==> config.mk <==
export PLATFORM = asap7
export DESIGN_NAME = mvm_job_sequencer
export DESIGN_NICKNAME = d
export VERILOG_FILES = /design/src/rtl/mvm_job_sequencer.sv
export SDC_FILE = /design/constraint.sdc
export NUM_CORES = 1
export LEC_CHECK = 0
export BUFFER_PORTS_ARGS = -buffer_cell BUFx2_ASAP7_75t_R
export CAP_MARGIN = 20
export CORE_ASPECT_RATIO = 0.6
export CORE_MARGIN = 1
export CORE_UTILIZATION = 50
export CORNER = BC
export CTS_BUF_LIST = BUFx2_ASAP7_75t_R BUFx4_ASAP7_75t_R BUFx8_ASAP7_75t_R
export CTS_CLUSTER_DIAMETER = 10
export DETAILED_ROUTE_END_ITERATION = 7
export PLACE_DENSITY_LB_ADDON = 0.25
export SLEW_MARGIN = 30
export SYNTH_ARGS = -nofsm -noshare
export SYNTH_HDL_FRONTEND = slang
export SYNTH_SLANG_ARGS = --single-unit
==> constraint.sdc <==
# times in ps, capacitances in fF
create_clock -name clk -period 560 [get_ports clk]
set_input_delay 56 -clock clk [delete_from_list [all_inputs] [get_ports clk]]
set_output_delay 56 -clock clk [all_outputs]
set_load 1 [all_outputs]
==> src/rtl/mvm_job_sequencer.sv <==
// Sequences one complete matrix-vector job on the 8x8 MAC array: clear, fetch B and eight
// A columns from word memory, fill the array FIFOs, wait for done, then stream the results.
module mvm_job_sequencer #(
    parameter int unsigned DATA_WIDTH  = 8,
    parameter int unsigned ADDR_W      = 16,
    parameter int unsigned TIMEOUT_CYC = 64
) (
    input  logic                             clk,
    input  logic                             rst_n,
    input  logic                             start,
    input  logic [ADDR_W-1:0]                base_addr,
    output logic                             busy,
    output logic                             job_done,
    output logic                             err,
    output logic                             mem_req,
    output logic [ADDR_W-1:0]                mem_addr,
    input  logic                             mem_gnt,
    input  logic                             mem_rvalid,
    input  logic [8*DATA_WIDTH-1:0]          mem_rdata,
    output logic                             mvm_Clr,
    output logic                             mvm_a_wren,
    output logic                             mvm_b_wren,
    output logic [7:0][DATA_WIDTH-1:0]       mvm_a_fifo_in,
    output logic [DATA_WIDTH-1:0]            mvm_b_fifo_in,
    input  logic                             mvm_done,
    input  logic [7:0][3*DATA_WIDTH-1:0]     mvm_out,
    output logic                             res_valid,
    input  logic                             res_ready,
    output logic [3*DATA_WIDTH-1:0]          res_data,
    output logic [2:0]                       res_idx,
    output logic                             res_last
);

    localparam int unsigned ResW = 3 * DATA_WIDTH;
    localparam int unsigned CntW = $clog2(TIMEOUT_CYC + 1);

    typedef enum logic [2:0] {
        StIdle,
        StClear,
        StFetchB,
        StFetchA,
        StWaitDone,
        StCapture,
        StDrain
    } state_e;

    state_e                       state_q, state_d;
    logic [ADDR_W-1:0]            base_q, base_d;
    logic [ADDR_W-1:0]            addr_q, addr_d;
    logic                         req_q, req_d;
    logic                         pend_q, pend_d;
    logic                         err_q, err_d;
    logic [2:0]                   k_q, k_d;
    logic                         last_wr_q, last_wr_d;
    logic [7:0][DATA_WIDTH-1:0]   b_q, b_d;
    logic [7:0][DATA_WIDTH-1:0]   a_data_q, a_data_d;
    logic [DATA_WIDTH-1:0]        b_data_q, b_data_d;
    logic                         wren_q, wren_d;
    logic                         done_dly_q;
    logic [CntW-1:0]              wait_q, wait_d;
    logic [7:0][ResW-1:0]         res_q, res_d;
    logic [2:0]                   idx_q, idx_d;
    logic                         job_done_q, job_done_d;
    logic [7:0][DATA_WIDTH-1:0]   rword;
    logic                         done_rise;

    assign rword     = mem_rdata;
    // A done level carried over from the previous job never looks like a rise.
    assign done_rise = mvm_done & ~done_dly_q;

    always_comb begin
        state_d    = state_q;
        base_d     = base_q;
        addr_d     = addr_q;
        req_d      = req_q;
        pend_d     = pend_q;
        err_d      = err_q;
        k_d        = k_q;
        last_wr_d  = last_wr_q;
        b_d        = b_q;
        a_data_d   = a_data_q;
        b_data_d   = b_data_q;
        wren_d     = 1'b0;
        wait_d     = wait_q;
        res_d      = res_q;
        idx_d      = idx_q;
        job_done_d = 1'b0;

        if (req_q && mem_gnt) begin
            req_d  = 1'b0;
            pend_d = 1'b1;
        end

        case (state_q)
            StIdle: begin
                if (start) begin
                    base_d  = base_addr;
                    err_d   = 1'b0;
                    state_d = StClear;
                end
            end
            StClear: begin
                req_d   = 1'b1;
                addr_d  = base_q;
                state_d = StFetchB;
            end
            StFetchB: begin
                if (pend_q && mem_rvalid) begin
                    b_d     = rword;
                    pend_d  = 1'b0;
                    k_d     = 3'd0;
                    req_d   = 1'b1;
                    addr_d  = base_q + ADDR_W'(1);
                    state_d = StFetchA;
                end
            end
            StFetchA: begin
                if (pend_q && mem_rvalid) begin
                    pend_d   = 1'b0;
                    wren_d   = 1'b1;
                    a_data_d = rword;
                    b_data_d = b_q[k_q];
                    if (k_q == 3'd7) begin
                        last_wr_d = 1'b1;
                    end else begin
                        // Next column request overlaps the FIFO write of this one.
                        k_d    = k_q + 3'd1;
                        req_d  = 1'b1;
                        addr_d = addr_q + ADDR_W'(1);
                    end
                end
                if (last_wr_q) begin
                    last_wr_d = 1'b0;
                    wait_d    = '0;
                    state_d   = StWaitDone;
                end
            end
            StWaitDone: begin
                if (done_rise) begin
                    state_d = StCapture;
                end else if (wait_q == CntW'(TIMEOUT_CYC - 1)) begin
                    err_d   = 1'b1;
                    state_d = StIdle;
                end else begin
                    wait_d = wait_q + CntW'(1);
                end
            end
            StCapture: begin
                res_d   = mvm_out;
                idx_d   = 3'd0;
                state_d = StDrain;
            end
            StDrain: begin
                if (res_ready) begin
                    if (idx_q == 3'd7) begin
                        job_done_d = 1'b1;
                        state_d    = StIdle;
                    end else begin
                        idx_d = idx_q + 3'd1;
                    end
                end
            end
            default: state_d = StIdle;
        endcase
    end

    always_ff @(posedge clk or negedge rst_n) begin
        if (!rst_n) begin
            state_q    <= StIdle;
            base_q     <= '0;
            addr_q     <= '0;
            req_q      <= 1'b0;
            pend_q     <= 1'b0;
            err_q      <= 1'b0;
            k_q        <= '0;
            last_wr_q  <= 1'b0;
            b_q        <= '0;
            a_data_q   <= '0;
            b_data_q   <= '0;
            wren_q     <= 1'b0;
            done_dly_q <= 1'b0;
            wait_q     <= '0;
            res_q      <= '0;
            idx_q      <= '0;
            job_done_q <= 1'b0;
        end else begin
            state_q    <= state_d;
            base_q     <= base_d;
            addr_q     <= addr_d;
            req_q      <= req_d;
            pend_q     <= pend_d;
            err_q      <= err_d;
            k_q        <= k_d;
            last_wr_q  <= last_wr_d;
            b_q        <= b_d;
            a_data_q   <= a_data_d;
            b_data_q   <= b_data_d;
            wren_q     <= wren_d;
            done_dly_q <= mvm_done;
            wait_q     <= wait_d;
            res_q      <= res_d;
            idx_q      <= idx_d;
            job_done_q <= job_done_d;
        end
    end

    assign busy          = (state_q != StIdle);
    assign job_done      = job_done_q;
    assign err           = err_q;
    assign mem_req       = req_q;
    assign mem_addr      = addr_q;
    assign mvm_Clr       = (state_q == StClear);
    assign mvm_a_wren    = wren_q;
    assign mvm_b_wren    = wren_q;
    assign mvm_a_fifo_in = a_data_q;
    assign mvm_b_fifo_in = b_data_q;
    assign res_valid     = (state_q == StDrain);
    assign res_data      = res_q[idx_q];
    assign res_idx       = idx_q;
    assign res_last      = res_valid && (idx_q == 3'd7);

endmodule
==> run metrics, run 1 <==
status complete, no violations; flop-to-flop setup slack approximately 100 ps; critical path peak fanout 61; Slew Limit Fails 0; placed cells about 2900; minimum clock period about 460 ps; Cell variety after synth 43; Fin. Hold Viols 0; global-route wire length before repair roughly 11000 microns; routed vias/inst 7.43; predominant post-synthesis flop cell DFFASRHQNx1; Core Rows roughly 70; #FFs+latches synth 383; post-CTS setup buffer count 0; I/O Buffers between 400 and 500; clk_skew 5.07 ps; clock share of power 0.149; Synth async-reset ratio 1.00; startpoint type of the worst setup path flip-flop; Mapped Cells just over 2000; worst-skew pair later-pin latency around 67 ps; fill count 3107; dpl ws roughly 150 ps; clk sinks between 300 and 400; post-route cell area around 350 sq um; setup TNS 0 ps; LEAKAGE roughly 170 nW; Max Clk Rate roughly 2200 MHz; worst r2r path cells 5; post-detailed-placement half-perimeter wirelength approximately 5200 microns; FF-to-FF End b_q[43]; number of CTS-inserted buffers 42; Cell Count, Final, Fillers Out around 3100; Starting Density 0.509; CTS Buffer Depth 3; Finish-stage setup viols 0; Worst VDD drop roughly 4.2 mV; nets about 3200; Crit Path Class flip-flop to flip-flop; RD Place Congestion 0.581; register share of total power 0.357; Seq/Total Area, Yosys 0.501; Post-Syn Area per Cell between 0.1 and 0.15 sq um; worst path arrival time 519 ps; Routed Wire Length 7480 microns; Die X-Extent about 33 microns; post-route clock period utilization 0.821; Post-DP Area 332 sq um; Clock transition at path regs approximately 12 ps; CP endpoint kind flip-flop; Synth warnings 1; Slew HR 0.392; worst slew pin tran between 150 and 200 ps; PD cells 16000 mW/mm^2; number of global-route vias before repair 20600; post-cts resize count 0; switching share of power 0.370; # IOs roughly 400; largest net degree at the start of global routing around 140; Antenna Diode Count 0; Hold Crit Class input port to asynchronous set/reset pin; die area 683 sq um; First-pass DRT Iterations 4; post-route antenna net violation count 0; Area Overhead vs Synth 21.9%; final core utilization 0.620; Combinational Power Share 0.494; Die Y 20.6 microns; CP Data Required Time 619 ps; Initial DRC Count between 600 and 700; core area approximately 570 sq um; Sw Pwr between 2 and 2.5 mW; post-synthesis cell area 290 sq um; number of remaining DRC errors 0; final setup margin between 100 and 150 ps; worst flop-to-flop path startpoint state_q[1]; grt ovf 0; H-Tree Depth 2; Max Cap Viol 0; Hold Slack ~1.8 ps; GRT Total Usage 0.128; share of post-route cells with drive strength above 1 0.331; RSZ-0062 raised after global routing false; Tot Pwr roughly 5.6 mW; Root Driver BUFx8; Pint 3.55 mW; routed length per instance ~2.4 microns; Via Count between 20000 and 25000; CTS tree done
[metal layers]
layer	GRT usage	wire length (microns)
M7	0	0
M6	0	0
M5	0.0401	381
M4	0.0403	1010
M3	0.242	3440
M2	0.313	2650
[synth_stat cells, types with 3 or more instances]
library cell / count / area (sq um)
BUFx3: 9 / 0.787
AOI221x1: 5 / 1.02
NOR2x1: 195 / 17.1
AND3x1: 98 / 8.57
AO21x1: 424 / 37.1
AND4x1: 7 / 0.714
AO22x1: 3 / 0.394
AO221x1: 5 / 0.729
AO32x1: 5 / 0.583
OR2x2: 7 / 0.612
NAND2x1: 109 / 9.54
AND2x2: 140 / 12.2
OA21x2: 45 / 4.59
OAI21x1: 17 / 1.98
OR3x1: 44 / 3.85
OR5x1: 6 / 0.700
OA211x2: 118 / 13.8
AOI21x1: 11 / 1.28
BUFx2: 148 / 10.8
INVx1: 240 / 10.5
OR4x1: 21 / 2.14
AO31x2: 5 / 1.17
DFFASRHQNx1: 383 / 145
[flip-flops by register name, summed over array words and instances (netlist names)]
name           count
err                1
done_dly_q         1
mem_addr          16
state_q            3
mvm_a_fifo_in     64
b_q               64
mvm_b_fifo_in      8
base_q            16
mem_req            1
pend_q             1
wait_q             7
res_idx            3
res_q            192
last_wr_q          1
mvm_a_wren         1
job_done           1
k_q                3
[placed cells by master (no fill, tap or decap), drive strengths merged, types with 2 or more instances in the layout]
cell type / n
AOI21: 11
OA21: 45
OR4: 22
AO221: 6
AO32: 5
INV: 244
OA211: 118
AO22: 4
OR5: 6
OAI21: 17
NOR2: 195
AND4: 9
AND2: 140
BUF: 627
AO21: 424
TIEHI: 383
AOI22: 2
XNOR2: 4
AOI221: 5
AND3: 98
OA31: 2
AO211: 2
DFFASRHQN: 383
NAND2: 109
OR2: 7
OR3: 45
XOR2: 2
AO31: 5
AO222: 2
[critical path, cell delays in order (launching register included)]
cell and delay [ps]:
DFFASRHQNx1 89, INVx1 76, AND4x2 74, BUFx3 54, NAND2x1 66, OA21x2 35
[area by class of cell]
| class | instances | area, sq um | area share |
|---|---|---|---|
| flip-flops and latches | 383 | 145 | 0.411 |
| multi-input cells | 1290 | 122 | 0.347 |
| repair buffers | 559 | 42.4 | 0.120 |
| tie cells | 383 | 16.8 | 0.0475 |
| clock buffers | 68 | 10.6 | 0.0299 |
| inverters | 241 | 10.6 | 0.0299 |
| well taps | 171 | 4.99 | 0.0141 |
| clock inverters | 3 | 0.190 | 0.000537 |
[power by group through the flow]
stage	registers (mW)	clock network (mW)	logic, mW
final	2.01	0.838	2.78
after global routing	2.04	0.879	2.89
after CTS	2.01	0.845	2.75
after detailed placement	2.03	0	2.72
after global placement	2.02	0	2.69
after floorplan	1.94	0	2.26
[how the worst max path moves through the flow]
stage / from / to / slack [ps] / depth (start not counted)
after floorplan: res_idx[1] / res_data[14] / 330 / 7
after global placement: state_q[1] / b_q[43] / 152 / 5
after detailed placement: state_q[1] / b_q[43] / 146 / 5
after CTS: res_idx[0] / res_data[4] / 116 / 7
after global routing: res_idx[0] / res_data[4] / 98 / 7
final: state_q[1] / b_q[43] / 100 / 5
[timing repair]
action	CTS	global route
hold endpoints to repair	123	29
hold buffers	124	5
setup endpoints to repair	0	0
[cell families (layout without fill, tap and decap cells)]
kind of cell,Yosys count,count (layout),synth area share
buffers and inverters,399,871,0.0769
XOR/XNOR,6,6,0.00342
AO/OA/AOI/OAI,651,651,0.224
flip-flops,383,383,0.501
other,1,383,0.000151
AND/OR/NAND/NOR,633,633,0.194
Note: power is estimated with default switching activity, not from simulation.
==> run 2, diff against run 1 <==
==> constraint.sdc (replaced) <==
# times in ps, capacitances in fF
create_clock -name clk -period 400 [get_ports clk]
set_input_delay 40 -clock clk [delete_from_list [all_inputs] [get_ports clk]]
set_output_delay 40 -clock clk [all_outputs]
set_load 1 [all_outputs]
==> run metrics, run 2 (synthesized netlist as in run 1, its figures left out) <==
status complete, no violations; FF-to-FF End mem_addr[5]; Core Rows 68 (unchanged); number of remaining DRC errors 0 (unchanged); Fin. Hold Viols 0 (unchanged); max reg flops 192 (unchanged); most frequent cells in the layout BUFx2 (850), AO21x1 (424), DFFASRHQNx1 (383), TIEHIx1 (383), INVx1 (239); CP endpoint kind primary output; worst path arrival time 308 ps (-210 ps); clk sinks 383 (unchanged); commonest non-fill, non-tap cell in the layout BUFx2; Worst Setup EP res_data[7]; Initial DRC Count 747 (+13%); Worst path max stage delay 54 ps (-36 ps); post-cts resize count 0 (unchanged); flop-to-flop setup slack 68 ps (-33 ps); setup TNS 0 ps (unchanged); routed length per instance 2.31 microns (-4.3%); PD cells 21200 mW/mm^2 (+33%); Starting Density 0.509 (unchanged); nets 3497 (+10%); Hold Crit Class input port to flip-flop; post-route antenna net violation count 0 (unchanged); global-route wire length before repair 12000 microns (+6.3%); Slew HR 0.265 (-0.127); startpoint type of the worst setup path flip-flop; fill count 2877 (-7.4%); Slew Limit Fails 0 (unchanged); final core utilization 0.660 (+0.0397); worst r2r path cells 7 (+2); Via Count 24800 (+7.9%); minimum clock period about 350 ps; Root Driver BUFx8; H-Tree Depth 2 (unchanged); routed vias/inst 7.27 (-2.1%); cell family with the largest share of critical-path delay buffers and inverters; CTS tree done; critical path depth 6 (+1); post-detailed-placement half-perimeter wirelength 5430 microns (+3.5%); worst slew pin tran 235 ps (+40.7 ps); critical path peak fanout 68 (+11%); Area Overhead vs Synth 29.7%; crit path max-delay cell type DFFASRHQNx1; Max Cap Viol 0 (unchanged); worst-skew pair later-pin latency 65 ps (about the same); CTS Buffer Depth 3 (unchanged); WP buf/inv 2 (unchanged); Clock transition at path regs 12 ps (about the same); LEAKAGE 182 nW (+7.8%); die area 683 sq um (unchanged); grt ovf 0 (unchanged); worst flop-to-flop path startpoint state_q[2]; number of global-route vias before repair 22600 (+10%); Die X-Extent 33.1 microns (unchanged); CTS Hold Bufs 435 (+250%); Max Clk Rate 2870 MHz; First-pass DRT Iterations 6 (+2); CP Data Required Time 360 ps (-259 ps); share of post-route cells with drive strength above 1 0.396 (+0.0652); Routed Wire Length 7890 microns (+5.5%); post-route clock period utilization 0.870; Crit Path Class flip-flop to primary output; I/O Buffers 402 (unchanged); clk_skew 4.36 ps (-0.710 ps); # IOs 403 (unchanged); RD Place Congestion 0.596 (+2.5%); Biggest register res_q; RSZ-0062 raised after global routing false; Finish-stage setup viols 0 (unchanged); number of CTS-inserted buffers 42 (unchanged); largest net degree at the start of global routing 79 (-43%); GRT Total Usage 0.136 (+0.00734); Worst VDD drop 6.65 mV (+60%); worst path cell trace BUFx3 > NAND2x1 > OA211x2 > AO21x1 > OA21x2 > BUFx2; post-CTS setup buffer count 0 (unchanged); Die Y 20.6 microns (unchanged); CP Launch Point res_idx[1]; Antenna Diode Count 0 (unchanged); core area 569 sq um (unchanged)
## run 2: changes by cell type in the layout (fill, tap and decap cells not counted)
cell | previous run | this run
BUFx2 | 543 | 850
BUFx16f | 2 | 0
BUFx8 | 56 | 54
INVx3 | 1 | 2
BUFx12 | 1 | 0
BUFx3 | 16 | 25
BUFx6f | 9 | 13
## run 2: cell type report
cell class / count / area (sq um) / area share
clock inverters: 4 / 0.262 / 0.000699
clock buffers: 65 / 10.1 / 0.0270
well taps: 171 / 4.99 / 0.0133
flip-flops and latches: 383 / 145 / 0.387
inverters: 241 / 10.6 / 0.0281
tie cells: 383 / 16.8 / 0.0446
multi-input cells: 1290 / 122 / 0.326
repair buffers: 877 / 65.3 / 0.174
## run 2: report_power, final
group | internal [mW] | switching, mW
combinational | 2.05 | 1.99
sequential | 2.31 | 0.456
clock | 0.638 | 0.511
## run 2: stage by stage
stage / hold WS (ps) / total power [mW] / cells / setup WS, ps / instance area (sq um)
after floorplan: 23.1 / 5.88 / 2455 / 172 / 306
after global placement: 38.1 / 6.62 / 2908 / 75.8 / 333
after detailed placement: 38.4 / 6.66 / 2908 / 76.1 / 333
after CTS: 0.103 / 7.90 / 3412 / 57.4 / 375
after global routing: 0.144 / 8.19 / 3414 / 42.8 / 376
final: 4.71 / 7.96 / 3414 / 51.9 / 376
## run 2: worst min path at each step
stage / start / end / slack (ps) / cells past startpoint
after floorplan: rst_n / b_q[0] / 23 / 0
after global routing: mem_rdata[54] / b_q[54] / 0.1 / 3
after global placement: mvm_b_fifo_in[1] / mvm_b_fifo_in[1] / 38 / 1
after detailed placement: mvm_b_fifo_in[4] / mvm_b_fifo_in[4] / 38 / 1
final: mvm_out[67] / res_q[67] / 5 / 3
after CTS: mem_rdata[43] / b_q[43] / 0.1 / 3
## run 2: metal layers
| metal | part of all wire | global-route usage | vias up | routed length (microns) |
|---|---|---|---|---|
| M3 | 0.47 | 0.264 | 2214 | 3690 |
| M7 | 0 | 0 | - | 0 |
| M4 | 0.14 | 0.0368 | 416 | 1090 |
| M6 | 0.00038 | 0 | 0 | 3 |
| M1 | - | - | 8800 | - |
| M2 | 0.34 | 0.329 | 13400 | 2720 |
| M5 | 0.049 | 0.0404 | 4 | 390 |
## run 2: worst min-delay path: cells and delay by family
kind                   cells  cell delay (ps)
buffers and inverters      1               10
AOI/OAI and AO/OA          1               14
and+or+nand+nor            1               16
==> run 3, diff against run 2 <==
--- a/config.mk
+++ b/config.mk
@@ -14,7 +14,8 @@
 export CTS_BUF_LIST = BUFx2_ASAP7_75t_R BUFx4_ASAP7_75t_R BUFx8_ASAP7_75t_R
 export CTS_CLUSTER_DIAMETER = 10
 export DETAILED_ROUTE_END_ITERATION = 7
-export PLACE_DENSITY_LB_ADDON = 0.25
+export PLACE_DENSITY = 0.85
+export RECOVER_POWER = 100
 export SLEW_MARGIN = 30
 export SYNTH_ARGS = -nofsm -noshare
 export SYNTH_HDL_FRONTEND = slang
==> run metrics, run 3 (synthesized netlist as in run 1, its figures left out) <==
status complete, no violations; flop-to-flop setup slack 31 ps (-37 ps); Area Overhead vs Synth 29.4%; post-CTS setup buffer count 0 (unchanged); post-cts resize count 0 (unchanged); CTS Buffer Depth 3 (unchanged); post-route clock period utilization 0.943 (+0.0727); Fin. Hold Viols 0 (unchanged); FF-to-FF End mvm_a_fifo_in[27]; Hold Slack 5.01 ps (+0.297 ps); Slew HR 0.117 (-0.149); Hold Crit Depth 4 (+1); Core Rows 68 (unchanged); worst r2r path cells 4 (-3); hold wc startpoint mem_gnt; LEAKAGE 180 nW (-0.92%); Finish-stage setup viols 0 (unchanged); Max Cap Viol 0 (unchanged); Via Count 25400 (+2.2%); CP endpoint kind primary output; final core utilization 0.659 (-0.00138); Initial DRC Count 751 (+0.54%); RD Place Congestion 0.619 (+3.9%); Biggest register res_q; largest net degree at the start of global routing 106 (+34%); Max Clk Rate 2650 MHz (-7.7%); GRT Total Usage 0.141 (+0.00515); startpoint type of the worst setup path flip-flop; Crit Path Class flip-flop to primary output; die area 683 sq um (unchanged); core area 569 sq um (unchanged); H-Tree Depth 2 (unchanged); most frequent cells in the layout BUFx2 (876), AO21x1 (424), DFFASRHQNx1 (383), TIEHIx1 (383), INVx1 (240); post-detailed-placement half-perimeter wirelength 5550 microns (+2.3%); setup TNS 0 ps (unchanged); nets 3500 (+0.086%); Hold Crit Class input port to flip-flop; worst-skew pair later-pin latency 66 ps (about the same); clk sinks 383 (unchanged); number of global-route vias before repair 22900 (+1.2%); Starting Density 0.509 (unchanged); Slew Limit Fails 0 (unchanged); placed cells 2904 (-0.14%); global-route wire length before repair 12400 microns (+3.2%); # IOs 403 (unchanged); commonest non-fill, non-tap cell in the layout BUFx2; minimum clock period 377 ps (+29.1 ps); grt ovf 0 (unchanged); routed length per instance 2.41 microns (+4.1%); Die Y 20.6 microns (unchanged); Routed Wire Length 8230 microns (+4.3%); Cell Count, Final, Fillers Out 3420 (+0.18%); Antenna Diode Count 0 (unchanged); RSZ-0062 raised after global routing false; worst flop-to-flop path startpoint state_q[0]; post-route antenna net violation count 0 (unchanged); share of post-route cells with drive strength above 1 0.396 (about the same); CTS tree done; First-pass DRT Iterations 6 (unchanged); number of remaining DRC errors 0 (unchanged); worst slew pin tran 283 ps (+47.5 ps); Die X-Extent 33.1 microns (unchanged); CP Data Required Time 360 ps (about the same); Clock transition at path regs 13 ps (about the same); CTS Hold Bufs 443 (+1.8%); routed vias/inst 7.42 (+2.0%); hold path endpoint mem_req; number of CTS-inserted buffers 41 (-2.4%); I/O Buffers 402 (unchanged); max reg flops 192 (unchanged); Worst VDD drop 6.86 mV (+3.2%); worst path arrival time 337 ps (+29 ps); Root Driver BUFx8; PD cells 21300 mW/mm^2 (+0.41%); clk_skew 4.96 ps (+0.599 ps); critical path peak fanout 54 (-21%)
## run 3: cell types whose count changed in the layout (fill, tap and decap cells not counted)
cell and delta:
INVx1 +1, BUFx8 -3, OR4x2 -1, INVx2 +1, BUFx2 +26, INVx4 +2, AND4x1 +1, NAND2x1 +1
BUFx6f -8, AND4x2 -1, BUFx3 -16, INVx3 +3, OR4x1 +1, NAND2x2 -1
## run 3: per-layer routing
metal | vias up | track usage | wire length (microns)
M7 | - | 0 | 0
M6 | 0 | 0 | 0
M5 | 2 | 0.0461 | 441
M4 | 471 | 0.0457 | 1350
M3 | 2691 | 0.276 | 3910
M2 | 13400 | 0.327 | 2530
M1 | 8808 | - | -
## run 3: worst max-delay path, stage by stage, from the launching register on
cell	delay (ps)
DFFASRHQNx1	79
BUFx3	54
NAND2x1	30
OA211x2	25
OR3x1	16
OA21x2	17
BUFx2	14
## run 3: power breakdown
group          internal (mW)  switching, mW  total (mW)
sequential              2.31          0.475        2.79
combinational           2.04           2.00        4.04
clock                  0.614          0.529        1.14
total                   4.97           3.00        7.97
## run 3: worst max-delay path by stage
stage / start / to / cells past startpoint
after global routing: state_q[0] / mvm_a_fifo_in[27] / 4
after floorplan: mem_addr[3] / mem_addr[11] / 7
after detailed placement: state_q[2] / mem_addr[5] / 7
final: res_idx[1] / res_data[11] / 6
after global placement: state_q[2] / mem_addr[5] / 7
after CTS: res_idx[1] / res_data[5] / 6
## run 3: final cells by class
| cell class | instances | area [sq um] |
|---|---|---|
| fillers | 2467 | 194 |
| flip-flops and latches | 383 | 145 |
| inverters | 241 | 10.6 |
| multi-input cells | 1290 | 122 |
| clock inverters | 11 | 0.773 |
| tie cells | 383 | 16.8 |
| repair buffers | 881 | 64.7 |
| well taps | 171 | 4.99 |
| clock buffers | 60 | 9.58 |
## run 3: metrics by stage
step / worst slack (ps) / power (mW) / area, sq um
after floorplan: 172 / 5.88 / 306
after global placement: 88.0 / 6.59 / 333
after detailed placement: 85.4 / 6.66 / 333
after CTS: 50.1 / 7.89 / 376
after global routing: 18.7 / 8.16 / 375
final: 22.8 / 7.97 / 375
